`src/rtl/board_io_frontend.sv`:
```
// -----------------------------------------------------------------------------
// board_io_frontend
//
// Board-level GPIO front-end sitting between raw FPGA pins and the SoC GPIO
// ports.
//
// Input path, per channel:
//   pin -> two-flop synchroniser -> polarity fix -> debounce -> SoC gpio_i
//   The debounce stage also produces one-cycle rise and fall event pulses.
//
// Output path:
//   SoC gpio_o bits -> AND with a shared PWM "on" flag -> registered LED pins.
//   The PWM duty is captured only at period boundaries, so brightness changes
//   never glitch within a period.
//
// Ports:
//   clk_i       sole clock; all state changes on its rising edge
//   rst_i       asynchronous, active-high reset
//   pin_i       [NumIn]      raw asynchronous pin levels
//   soc_gpio_o  [GpioWidth]  debounced levels, zero-extended, to SoC gpio_i
//   rise_o      [NumIn]      one-cycle pulse on a debounced 0->1 change
//   fall_o      [NumIn]      one-cycle pulse on a debounced 1->0 change
//   soc_gpio_i  [GpioWidth]  SoC gpio_o; only bits [NumOut-1:0] are used
//   duty_i      [PwmBits]    LED brightness (all-ones = fully on)
//   led_o       [NumOut]     LED pin drive, active-high
// -----------------------------------------------------------------------------
module board_io_frontend #(
    parameter int unsigned       NumIn          = 3,
    parameter int unsigned       NumOut         = 5,
    parameter int unsigned       GpioWidth      = 32,
    parameter int unsigned       DebounceCycles = 6000,
    parameter int unsigned       PwmBits        = 8,
    parameter logic [NumIn-1:0]  InvertIn       = '0
) (
    input  logic                 clk_i,
    input  logic                 rst_i,
    input  logic [NumIn-1:0]     pin_i,
    output logic [GpioWidth-1:0] soc_gpio_o,
    output logic [NumIn-1:0]     rise_o,
    output logic [NumIn-1:0]     fall_o,
    input  logic [GpioWidth-1:0] soc_gpio_i,
    input  logic [PwmBits-1:0]   duty_i,
    output logic [NumOut-1:0]    led_o
);

    // Parameter sanity: reject out-of-range configurations at elaboration.
    if (NumIn < 1 || NumIn > GpioWidth || NumOut < 1 || NumOut > GpioWidth ||
        DebounceCycles < 1 || PwmBits < 1) begin : g_param_error
        $error("board_io_frontend: parameter out of range");
    end

    localparam int unsigned      CntW   = $clog2(DebounceCycles + 1);
    localparam logic [CntW-1:0]  CntMax = CntW'(DebounceCycles - 1);

    // -------------------------------------------------------------------------
    // Synchroniser and polarity correction
    // -------------------------------------------------------------------------
    logic [NumIn-1:0] s1;
    logic [NumIn-1:0] s2;
    logic [NumIn-1:0] sample;

    // NOTE: sequential state is always written with non-blocking assignments so
    // every flop samples the pre-edge value of its source, as real hardware does.
    always_ff @(posedge clk_i or posedge rst_i) begin
        if (rst_i) begin
            s1 <= '0;
            s2 <= '0;
        end else begin
            s1 <= pin_i;
            s2 <= s1;
        end
    end

    // Active-low channels are flipped here so everything downstream is active-high.
    assign sample = s2 ^ InvertIn;

    // -------------------------------------------------------------------------
    // Debounce: a change is accepted only after DebounceCycles consecutive
    // differing samples; any agreeing sample restarts the count.
    // -------------------------------------------------------------------------
    logic [NumIn-1:0] stable;
    logic [CntW-1:0]  cnt [NumIn];
    logic [NumIn-1:0] rise_q;
    logic [NumIn-1:0] fall_q;

    always_ff @(posedge clk_i or posedge rst_i) begin
        if (rst_i) begin
            stable <= '0;
            rise_q <= '0;
            fall_q <= '0;
            // NOTE: the counter array is a handful of registers, not a RAM, and a
            // reset mid-debounce must discard partial counts, so it is reset here.
            for (int i = 0; i < NumIn; i++) begin
                cnt[i] <= '0;
            end
        end else begin
            for (int i = 0; i < NumIn; i++) begin
                rise_q[i] <= 1'b0;
                fall_q[i] <= 1'b0;
                if (sample[i] == stable[i]) begin
                    cnt[i] <= '0;
                end else if (cnt[i] == CntMax) begin
                    // Accept the change; the event pulse lands in the same cycle
                    // as the new level.
                    stable[i] <= sample[i];
                    cnt[i]    <= '0;
                    rise_q[i] <= sample[i];
                    fall_q[i] <= ~sample[i];
                end else begin
                    cnt[i] <= cnt[i] + CntW'(1);
                end
            end
        end
    end

    assign soc_gpio_o = GpioWidth'(stable);
    assign rise_o     = rise_q;
    assign fall_o     = fall_q;

    // -------------------------------------------------------------------------
    // PWM brightness
    // -------------------------------------------------------------------------
    logic [PwmBits-1:0] pcnt;
    logic [PwmBits-1:0] duty_q;
    logic               pwm_on;

    always_ff @(posedge clk_i or posedge rst_i) begin
        if (rst_i) begin
            pcnt   <= '0;
            duty_q <= '0;
        end else begin
            pcnt <= pcnt + PwmBits'(1);
            // Duty is only captured on the last cycle of a period, so a new
            // value always starts at a period boundary.
            if (pcnt == '1) begin
                duty_q <= duty_i;
            end
        end
    end

    // All-ones is special-cased so full brightness has no dark cycle per period.
    assign pwm_on = (duty_q == '1) || (pcnt < duty_q);

    // -------------------------------------------------------------------------
    // LED stage
    // -------------------------------------------------------------------------
    logic [NumOut-1:0]    led_q;
    logic [GpioWidth-1:0] unused_soc_gpio;

    // Upper SoC output bits have no LED attached.
    assign unused_soc_gpio = soc_gpio_i;

    always_ff @(posedge clk_i or posedge rst_i) begin
        if (rst_i) begin
            led_q <= '0;
        end else begin
            led_q <= soc_gpio_i[NumOut-1:0] & {NumOut{pwm_on}};
        end
    end

    assign led_o = led_q;

endmodule

```
`config.mk`:
```
export PLATFORM = ihp-sg13g2
export DESIGN_NAME = board_io_frontend
export DESIGN_NICKNAME = d
export VERILOG_FILES = /design/src/rtl/board_io_frontend.sv
export SDC_FILE = /design/constraint.sdc
export NUM_CORES = 1
export LEC_CHECK = 0
export ABC_AREA = 1
export BUFFER_PORTS_ARGS = -buffer_cell sg13g2_buf_2
export CAP_MARGIN = 30
export CORE_MARGIN = 20
export CORE_UTILIZATION = 40
export CTS_CLUSTER_SIZE = 4
export DETAILED_ROUTE_END_ITERATION = 8
export GPL_ROUTABILITY_DRIVEN = 1
export PLACE_DENSITY = 0.6
export SLEW_MARGIN = 30
export SYNTH_ARGS = -nofsm -noshare
export SYNTH_HDL_FRONTEND = slang
export SYNTH_SLANG_ARGS = --single-unit
```
`constraint.sdc`:
```
create_clock -name clk_i -period 1.9 [get_ports clk_i]
set_input_delay 0.095 -clock clk_i [delete_from_list [all_inputs] [get_ports clk_i]]
set_output_delay 0.095 -clock clk_i [all_outputs]
set_load 0.02 [all_outputs]
```
==> impl_metrics.ini, run 1 <==
[clock_network]
cts_setup_buffers = 0
clk-insertion-delay-late_ns = 0.33
cts.clk_slew.worst_paths_ns = 0.03
cts-root-buf = buf_4
cts_made_buffers = 17
cts.sink_count = 75
cts.htree.levels = 4
cts_tree = done
clock_tree.buffer_depth = 2

[global_route]
gr-max-usage-layer = Metal2
grtUsagemetal3 = 0.08667
grt_util_all_layers = 0.04871
grt.metal2_usage = 0.1106
grt_antenna_before_repair = 0
grt_use_metal4 = 0
first_global_vias = 2456
grt_pass1_wl_um = 14590
pin_count_of_the_biggest_net_entering_global_routing = 17
globalRouteOverflowTotal = 0

[sta]
drv_slew = 0
setup_tns_ns = 0
final_min_period_over_clock_period = 0.6668
worstMarginPinSlew_ns = 0.3048
fin_worst_skew_ns = 0.003938
drv_fanout = 1
relative_slew_slack = 0.8784
unrepaired_setup_endpoints_after_global_routing = no
fmax_mhz = 789.3
post-route-min-period_ns = 1.267
finalHoldViolCount = 0
postLayoutSetupSlackWorst_ns = 0.6330
final-setup-viol-count = 0

[worst_setup_path]
worst_path_largest_cell_delay_ns = 0.22
worstSetupEndpointType = flip-flop
timing.critical_path.arrival_ns = 1.48
crit_buf_inv = 1
crit_path_cell_trace = nand2_2, nor3_2, nand3_1, nor2_1, nand2_2, buf_1, mux2_1
worst-endpoint-required_ns = 2.11
critical-path-slowest-cell = dfrbpq_1
critical_path.top_delay_family = simple AND/OR/NAND/NOR gates
maximum_fanout_count_along_the_critical_path = 6
criticalPathCategory = flip-flop to flip-flop
crit_path_start_kind = flip-flop
critical-path-top-cell-by-count = nand2_2

[final_layout]
final_layout_size_suffix_gt1_frac = 0.1507
stdcell_area_um2 = 7102
layout_stage_area_growth_over_the_synthesis_result_pct = 17.08
antenna_cells = 0
utilization = 0.4932
final_cell_count_no_fill = 438
final_net_count = 480

[detailed_routing]
detail_route.wl_per_cell_um = 20.24
drt.antenna.violating_nets = 0
wl_um = 8864
via_per_inst = 5.210
detail_route.first_pass.iterations = 4
drt-initial-drc-count = 92
vias = 2282
drc = 0

[synth]
synthFlopType = dfrbpq_1
most_used_standard_cell_by_instance_count_after_synthesis = dfrbpq_1
synth_comb_area_leader = simple AND/OR/NAND/NOR gates
yosys-top-cells-area = dfrbpq_1 (61%), nor2_1 (6.9%), inv_1 (4.6%)
yosys_warnings = 1
synthMuxAreaShare = 0.005983
yosys.area_share.simple = 0.2459
synth_commonest_cells = dfrbpq_1 (75), nor2_1 (58), inv_1 (51)
fraction_of_the_mapped_netlist_area_in_compound_gates = 0.03437
xor_xnor_portion_of_the_synthesized_cell_area = 0.02393
synth.largest_area_cell = dfrbpq_1
ys_ff_latch = 75
synth_top_area_frac = 0.6058
syn-cell-area_um2 = 6066
synth_cell_types = 26
syn_area_per_cell_um2 = 16.94
synth.yosys.seq_area_share = 0.6058
post_synth_inst_count = 358

[floorplan]
die_height_um = 163.1
taps = 0
die_outline_area_um2 = 26610
die_x_um = 163.1
design.core.area_um2 = 14400
std_cell_rows = 31
initial_cell_density_of_the_core = 0.4212
io_pins = 88

[power_and_ir_drop]
max-vdd-ir-drop_mv = 3.282
total_leakage_power_uw = 0.4919
total_power_density_per_cell_area_nw_per_um2 = 469.0

[place]
gpl.final_weighted_congestion = 0.5340
post_detail_place_hpwl_um = 6816
setup_slack_placement_ns = 0.6370
portBuffers = 31
placed_instances = 400
place_area_um2 = 6421

[hold_path]
worst_hold_path_type = primary input to asynchronous set/reset pin

[outcome]
failing_checks = max-fanout violations
result_of_the_run = finished with violations

[flow_run]
drv.max_cap_violation_count = 0
## metal layers
metal | routed length (um) | up-vias
Metal4 | 32 | 0
Metal3 | 4366 | 10
Metal5 | 0 | -
Metal1 | - | 1307
Metal2 | 4465 | 965
## cells in the final DEF, fill, tap and decap left out, drive strengths merged
master	Yosys	final
dfrbpq	75	75
buf	30	61
nor2	58	58
inv	51	56
nor3	37	37
nand2	31	31
tielo	1	29
dlygate4sd3	0	16
a21oi	13	13
nor2b	13	13
nand4	9	9
xnor2	8	8
nand3	5	5
and3	5	5
a22oi	5	5
o21ai	4	4
nor4	4	4
nand2b	3	3
and2	2	2
xor2	2	2
mux2	2	2
## state kept, by name, indices dropped and copies added, names as in the netlist
| register | count |
|---|---|
| s1 | 3 |
| cnt | 39 |
| rise_o | 3 |
| duty_q | 8 |
| pcnt | 8 |
| led_o | 5 |
| stable | 3 |
| fall_o | 3 |
| s2 | 3 |
## path summary, 6_finish.rpt
check	start	to	slack, ns	depth (start not counted)
max	pcnt[1]	duty_q[0]	0.63	7
max reg2reg	pcnt[1]	duty_q[0]	0.63	7
min reg2reg	s1[2]	s2[2]	0.19	0
max in group asynchronous	rst_i	duty_q[6]	1.22	5
min in group clk_i	s1[2]	s2[2]	0.19	0
min	rst_i	cnt[17]	0.05	2
## repair_timing
item                                   4_1_cts  5_1_grt
endpoints found under the hold margin       16        0
gates resized for setup                      0        0
hold buffers                                16        0
## report_power, final
group,switching (uW),total (uW),internal (uW)
registers,12.2,2160,2150
clock network,398,1040,641
logic,80.1,129,49.2
## area by class of cell
cell class              count  area [um^2]
fillers                   822         7298
flip-flops and latches     75         3674
multi-input cells         201         1882
repair buffers             60        638.7
clock buffers              17        391.9
inverters                  51        277.6
tie cells                  29        210.5
clock inverters             5        27.22
## logic make-up (layout without fill, tap and decap cells)
family | after synthesis | count (layout)
buffers and inverters | 81 | 133
muxes | 2 | 2
AOI/OAI and AO/OA | 22 | 22
DFF | 75 | 75
and+or+nand+nor | 167 | 167
xor gates and xnor gates | 10 | 10
other | 1 | 29
## metrics by stage
stage	total power (uW)	hold slack, ns
2_1_floorplan	2267	0.1272
3_3_place_gp	2288	0.1843
3_5_place_dp	2291	0.1865
4_1_cts	3362	0.03063
5_1_grt	3444	0.03536
6_report	3331	0.04513
Power figures use the tool's default switching activity.
==> inputs of run 2 (changes only) <==
Settings changed: ABC_AREA 1 to 0.
Clock period 1.9 ns to 1.2 ns, I/O delays scaled along.
==> run 2 against run 1 <==
The run still ends with max-fanout violations unresolved. Worst hold slack better by 0.14 ns. Non-clock buffer count is 22 higher. Sequential share of layout area is 1.5 points lower. Via count is 3.2% lower. Sequential power is 59% higher. Synthesized area is 0.36% higher. Maximum frequency is 15% higher. Core utilization is 1.5 points higher. Clock skew is 0.00094 ns lower.
==> impl_metrics.ini, run 2 <==
[place]
setup_slack_placement_ns = 0.05552
post_detail_place_hpwl_um = 6792
portBuffers = 31
place_area_um2 = 6595
gpl.final_weighted_congestion = 0.5229

[sta]
relative_slew_slack = 0.9098
final_min_period_over_clock_period = 0.9212
unrepaired_setup_endpoints_after_global_routing = no
drv_fanout = 1
fmax_mhz = 904.6
fin_worst_skew_ns = 0.002995
post-route-min-period_ns = 1.105
drv_slew = 0
worstMarginPinSlew_ns = 0.2262
finalHoldViolCount = 0
final-setup-viol-count = 0
postLayoutSetupSlackWorst_ns = 0.09451
setup_tns_ns = 0

[floorplan]
die_height_um = 163.4
io_pins = 88
std_cell_rows = 31
die_x_um = 163.4
design.core.area_um2 = 14400
initial_cell_density_of_the_core = 0.4228
taps = 0
die_outline_area_um2 = 26690

[synth]
synth.yosys.seq_area_share = 0.6036
post_synth_inst_count = 324
yosys_warnings = 1
synth_commonest_cells = dfrbpq_1 (75), nor2_1 (49), buf_1 (29)
ys_ff_latch = 75
synthFlopType = dfrbpq_1
synth_top_area_frac = 0.6036
yosys-top-cells-area = dfrbpq_1 (60%), xnor2_1 (6.4%), nor2_1 (5.8%)
syn-cell-area_um2 = 6087
synth_cell_types = 25
syn_area_per_cell_um2 = 18.79
most_used_standard_cell_by_instance_count_after_synthesis = dfrbpq_1
synth.largest_area_cell = dfrbpq_1

[clock_network]
cts.sink_count = 75
cts-root-buf = buf_4
cts_made_buffers = 17
cts_tree = done
clk-insertion-delay-late_ns = 0.33
cts.htree.levels = 4
cts.clk_slew.worst_paths_ns = 0.03
clock_tree.buffer_depth = 2

[power_and_ir_drop]
clockPowerShare = 0.311
total_leakage_power_uw = 0.4805
power.internal_uw = 4523
max-vdd-ir-drop_mv = 7.632
p_switching_uw = 785.8
p_comb_frac = 0.042
total_power_density_per_cell_area_nw_per_um2 = 725.8
power.share.sequential = 0.647
switching_share = 0.1480
fin_total_pwr_uw = 5310

[final_layout]
most_common_cell_after_layout_fill_and_taps_aside = dfrbpq_1
final_layout_size_suffix_gt1_frac = 0.1365
multi_input_comb_area_um2 = 2068
max_flop_register = cnt
layout_stage_area_growth_over_the_synthesis_result_pct = 20.18
ff_latch_area_um2 = 3674
fillers = 821
final_net_count = 467
largest_registers = cnt (39), duty_q (8), pcnt (8)
utilization = 0.5081
antenna_cells = 0
final_cell_mix = dfrbpq_1 (75), nor2_1 (49), buf_2 (33), buf_1 (30), tielo (29)
stdcell_area_um2 = 7316
largest_register_ffs = 39

[global_route]
globalRouteOverflowTotal = 0
pin_count_of_the_biggest_net_entering_global_routing = 17
grt_antenna_before_repair = 0
first_global_vias = 2368
grt_util_all_layers = 0.04811
grt_pass1_wl_um = 14270

[outcome]
result_of_the_run = finished with violations
failing_checks = max-fanout violations

[worst_setup_path]
worst-endpoint-required_ns = 1.40
maximum_fanout_count_along_the_critical_path = 4
crit_path_start_kind = flip-flop
timing.critical_path.arrival_ns = 1.31
worstSetupEndpointType = flip-flop
criticalPathCategory = flip-flop to flip-flop

[detailed_routing]
detail_route.wl_per_cell_um = 20.93
detail_route.first_pass.iterations = 4
drc = 0
via_per_inst = 5.198
vias = 2209
wl_um = 8894
drt-initial-drc-count = 104
drt.antenna.violating_nets = 0

[hold_path]
worst_hold_path_type = primary input to flip-flop

[flow_run]
drv.max_cap_violation_count = 0
-- run 2: cell count changes after synthesis, sizes merged, moves of 6 or more --
| cell | previous run | this run |
|---|---|---|
| nor2 | 58 | 50 |
| nand3 | 5 | 12 |
| nand2 | 31 | 22 |
| nor3 | 37 | 13 |
| nand2b | 3 | 12 |
| inv | 51 | 20 |
| xor2 | 2 | 19 |
| a21oi | 13 | 0 |
| mux2 | 2 | 8 |
| xnor2 | 8 | 27 |
| nor2b | 13 | 3 |
-- run 2: what timing repair did --
| action | 4_1_cts | 5_1_grt |
|---|---|---|
| hold buffers | 17 | 0 |
| hold endpoints to repair | 17 | 0 |
| setup buffers | 0 | 1 |
| setup endpoints to repair | 0 | 12 |
| gates resized for setup | 0 | 3 |
-- run 2: logic make-up after synthesis --
| logic type | share of synthesized area |
|---|---|
| simple gates | 0.1911 |
| flops | 0.6036 |
| buf+inv | 0.05723 |
| xor+xnor | 0.1097 |
| compound gates | 0.01340 |
| mux | 0.02385 |
| other cells | 0.001192 |
-- run 2: through the flow --
step | cells | hold WS, ns
after floorplan | 352 | 0.09223
after global placement | 385 | 0.1519
after detailed placement | 385 | 0.1524
after CTS | 424 | 0.1668
after global routing | 425 | 0.1644
final | 425 | 0.1892
-- run 2: worst paths after layout --
check                      startpoint  slack, ns         to  depth (start not counted)
min reg2reg                     s1[1]       0.19      s2[1]                          0
max in group asynchronous       rst_i       0.47      s2[0]                          5
max reg2reg                   cnt[15]       0.09  fall_o[1]                          5
min in group asynchronous       rst_i       0.36      s1[2]                          3
min                          pin_i[0]       0.19      s1[0]                          2
max                           cnt[15]       0.09  fall_o[1]                          5
-- run 2: layer usage --
metal / up-vias / GRT usage / routed length, um
Metal1: 1261 / - / -
Metal2: 923 / 0.1176 / 4846
Metal3: 25 / 0.07914 / 3938
Metal4: 0 / 0 / 109
Metal5: - / 0 / 0
-- run 2: final cells by class --
cell class,count,share of cell area
flip-flops and latches,75,0.5022
repair buffers,82,0.1138
clock buffers,17,0.05357
tie cells,29,0.02877
multi-input cells,197,0.2827
inverters,20,0.01513
clock inverters,5,0.003720
-- run 2: power by group through the flow --
stage | Clock (uW) | Sequential (uW) | Combinational (uW)
3_3_place_gp | 0 | 3470 | 185
6_report | 1650 | 3440 | 223
3_5_place_dp | 0 | 3470 | 187
2_1_floorplan | 0 | 3470 | 129
4_1_cts | 1710 | 3440 | 221
5_1_grt | 1790 | 3440 | 247
-- run 2: critical path, cell delays in order (launching register included) --
cell and delay (ns):
dfrbpq_1 0.21, and4_1 0.24, and3_1 0.16, nand4_1 0.15, buf_1 0.13, nor3_1 0.08
==> inputs of run 3 (changes only) <==
Settings changed: SETUP_SLACK_MARGIN set to 0.5.
==> run 3 against run 2 <==
The flow still finishes with violations (max-fanout violations). Die area unchanged. Maximum frequency up 6.2%. Total power up 3.2%. Clock power up 7%. Via count up 6.9%. Global-route usage up 0.89 points. Core utilization up 6.2 points. First-iteration DRC count up 14%. Wire length up 21%. Cell count up 12%. Largest power group unchanged.
==> impl_metrics.ini, run 3 (synthesized netlist as in run 2, its figures left out) <==
[outcome]
result_of_the_run = finished with violations
failing_checks = max-fanout violations

[worst_setup_path]
crit_start = cnt[0]
timing.critical_path.arrival_ns = 1.26
criticalPathCategory = flip-flop to flip-flop
worst-endpoint-required_ns = 1.42
worstSetupEndpointType = flip-flop
crit_path_start_kind = flip-flop
maximum_fanout_count_along_the_critical_path = 5
startpoint_of_the_lowest_slack_register_to_register_path = cnt[0]

[sta]
worstMarginPinSlew_ns = 0.2209
fmax_mhz = 960.6
final_min_period_over_clock_period = 0.8675
drv_fanout = 1
drv_slew = 0
post-route-min-period_ns = 1.041
relative_slew_slack = 0.9119
setup_tns_ns = 0
final-setup-viol-count = 0
finalHoldViolCount = 0
fin_worst_skew_ns = 0.003337
unrepaired_setup_endpoints_after_global_routing = yes

[clock_network]
cts.clk_slew.worst_paths_ns = 0.03
cts_tree = done
cts.sink_count = 75
cts.htree.levels = 4
cts-root-buf = buf_4
clk-insertion-delay-late_ns = 0.34
cts_made_buffers = 17
clock_tree.buffer_depth = 2

[power_and_ir_drop]
max-vdd-ir-drop_mv = 8.968
total_power_density_per_cell_area_nw_per_um2 = 667.7
total_leakage_power_uw = 0.4448
fin_total_pwr_uw = 5477

[place]
place_area_um2 = 6584
portBuffers = 31
gpl.final_weighted_congestion = 0.5392
post_detail_place_hpwl_um = 7004
placed_instances = 377

[final_layout]
largest_register_ffs = 39
multi_input_comb_area_um2 = 2266
fillers = 748
most_common_cell_after_layout_fill_and_taps_aside = buf_1
max_flop_register = cnt
final_cell_count_no_fill = 477
final_cell_mix = buf_1 (59), buf_2 (42), dfrbpq_1 (40), dfrbpq_2 (35), nor2_1 (33)
final_layout_size_suffix_gt1_frac = 0.3229
ff_latch_area_um2 = 3738
largest_registers = cnt (39), duty_q (8), pcnt (8)
antenna_cells = 0
utilization = 0.5697
layout_stage_area_growth_over_the_synthesis_result_pct = 34.75
final_net_count = 511
stdcell_area_um2 = 8203

[global_route]
grt_pass1_wl_um = 16860
first_global_vias = 2640
grt_antenna_before_repair = 0
pin_count_of_the_biggest_net_entering_global_routing = 17
globalRouteOverflowTotal = 0
grt_util_all_layers = 0.05699

[detailed_routing]
drt-initial-drc-count = 119
detail_route.wirelength.metal2_um = 6501
detailroute.wirelength.metal4_um = 43
drt.antenna.violating_nets = 0
detail_route.first_pass.iterations = 4
metal3_wirelength_um = 4176
detail_route.wl_per_cell_um = 22.48
drc = 0
via_per_inst = 4.952
vias = 2362
wl_um = 10720

[flow_run]
drv.max_cap_violation_count = 0

[floorplan]
design.core.area_um2 = 14400
io_pins = 88
initial_cell_density_of_the_core = 0.4228
die_height_um = 163.4
die_outline_area_um2 = 26690
die_x_um = 163.4
taps = 0
std_cell_rows = 31

[hold_path]
worst_hold_path_type = primary input to asynchronous set/reset pin
## run 3: layout make-up
cell class / instances / area share
Sequential cell: 75 / 0.4557
Multi-Input combinational cell: 197 / 0.2763
Timing Repair Buffer: 126 / 0.1703
Clock buffer: 25 / 0.05486
Tie cell: 29 / 0.02566
Inverter: 20 / 0.01393
Clock inverter: 5 / 0.003318
## run 3: what timing repair did
| action | 4_1_cts | 5_1_grt |
|---|---|---|
| resized for setup | 51 | 43 |
| pin swaps | 26 | 17 |
| setup endpoints to repair | 59 | 73 |
| endpoints found under the hold margin | 18 | 0 |
| setup buffers | 40 | 13 |
| hold buffers | 17 | 0 |
## run 3: worst paths after layout
kind	endpoint	slack, ns	cells past startpoint
setup / recovery	cnt[10]	0.16	6
hold / removal	led_o[2]	0.06	3
setup reg to reg	cnt[10]	0.16	6
hold reg to reg	s2[2]	0.19	0
max in group asynchronous	fall_o[1]	0.83	4
min in group clk_i	s1[0]	0.18	2
## run 3: metal layers
metal,vias to the layer above,track usage,share of wire
Metal1,1353,-,-
Metal2,1001,0.1507,0.61
Metal3,8,0.08495,0.39
Metal4,0,0,0.0040
Metal5,-,0,0
## run 3: report_power, final
part           internal [uW]  switching (uW)
Clock                   1090             672
Sequential              3420            28.0
Combinational            121             140
## run 3: worst max-delay path: stages (launching register included)
cell and delay (ns):
dfrbpq_2 0.20, and4_1 0.20, nand4_1 0.11, buf_2 0.14, nor3_2 0.12, xnor2_1 0.12, nor2_1 0.04
## run 3: per-stage QoR
stage	hold slack (ns)	setup WS [ns]
2_1_floorplan	0.09223	0.1435
3_3_place_gp	0.1515	0.08823
3_5_place_dp	0.1511	0.07336
4_1_cts	0.04598	0.1891
5_1_grt	0.03861	0.06768
6_report	0.06041	0.1589
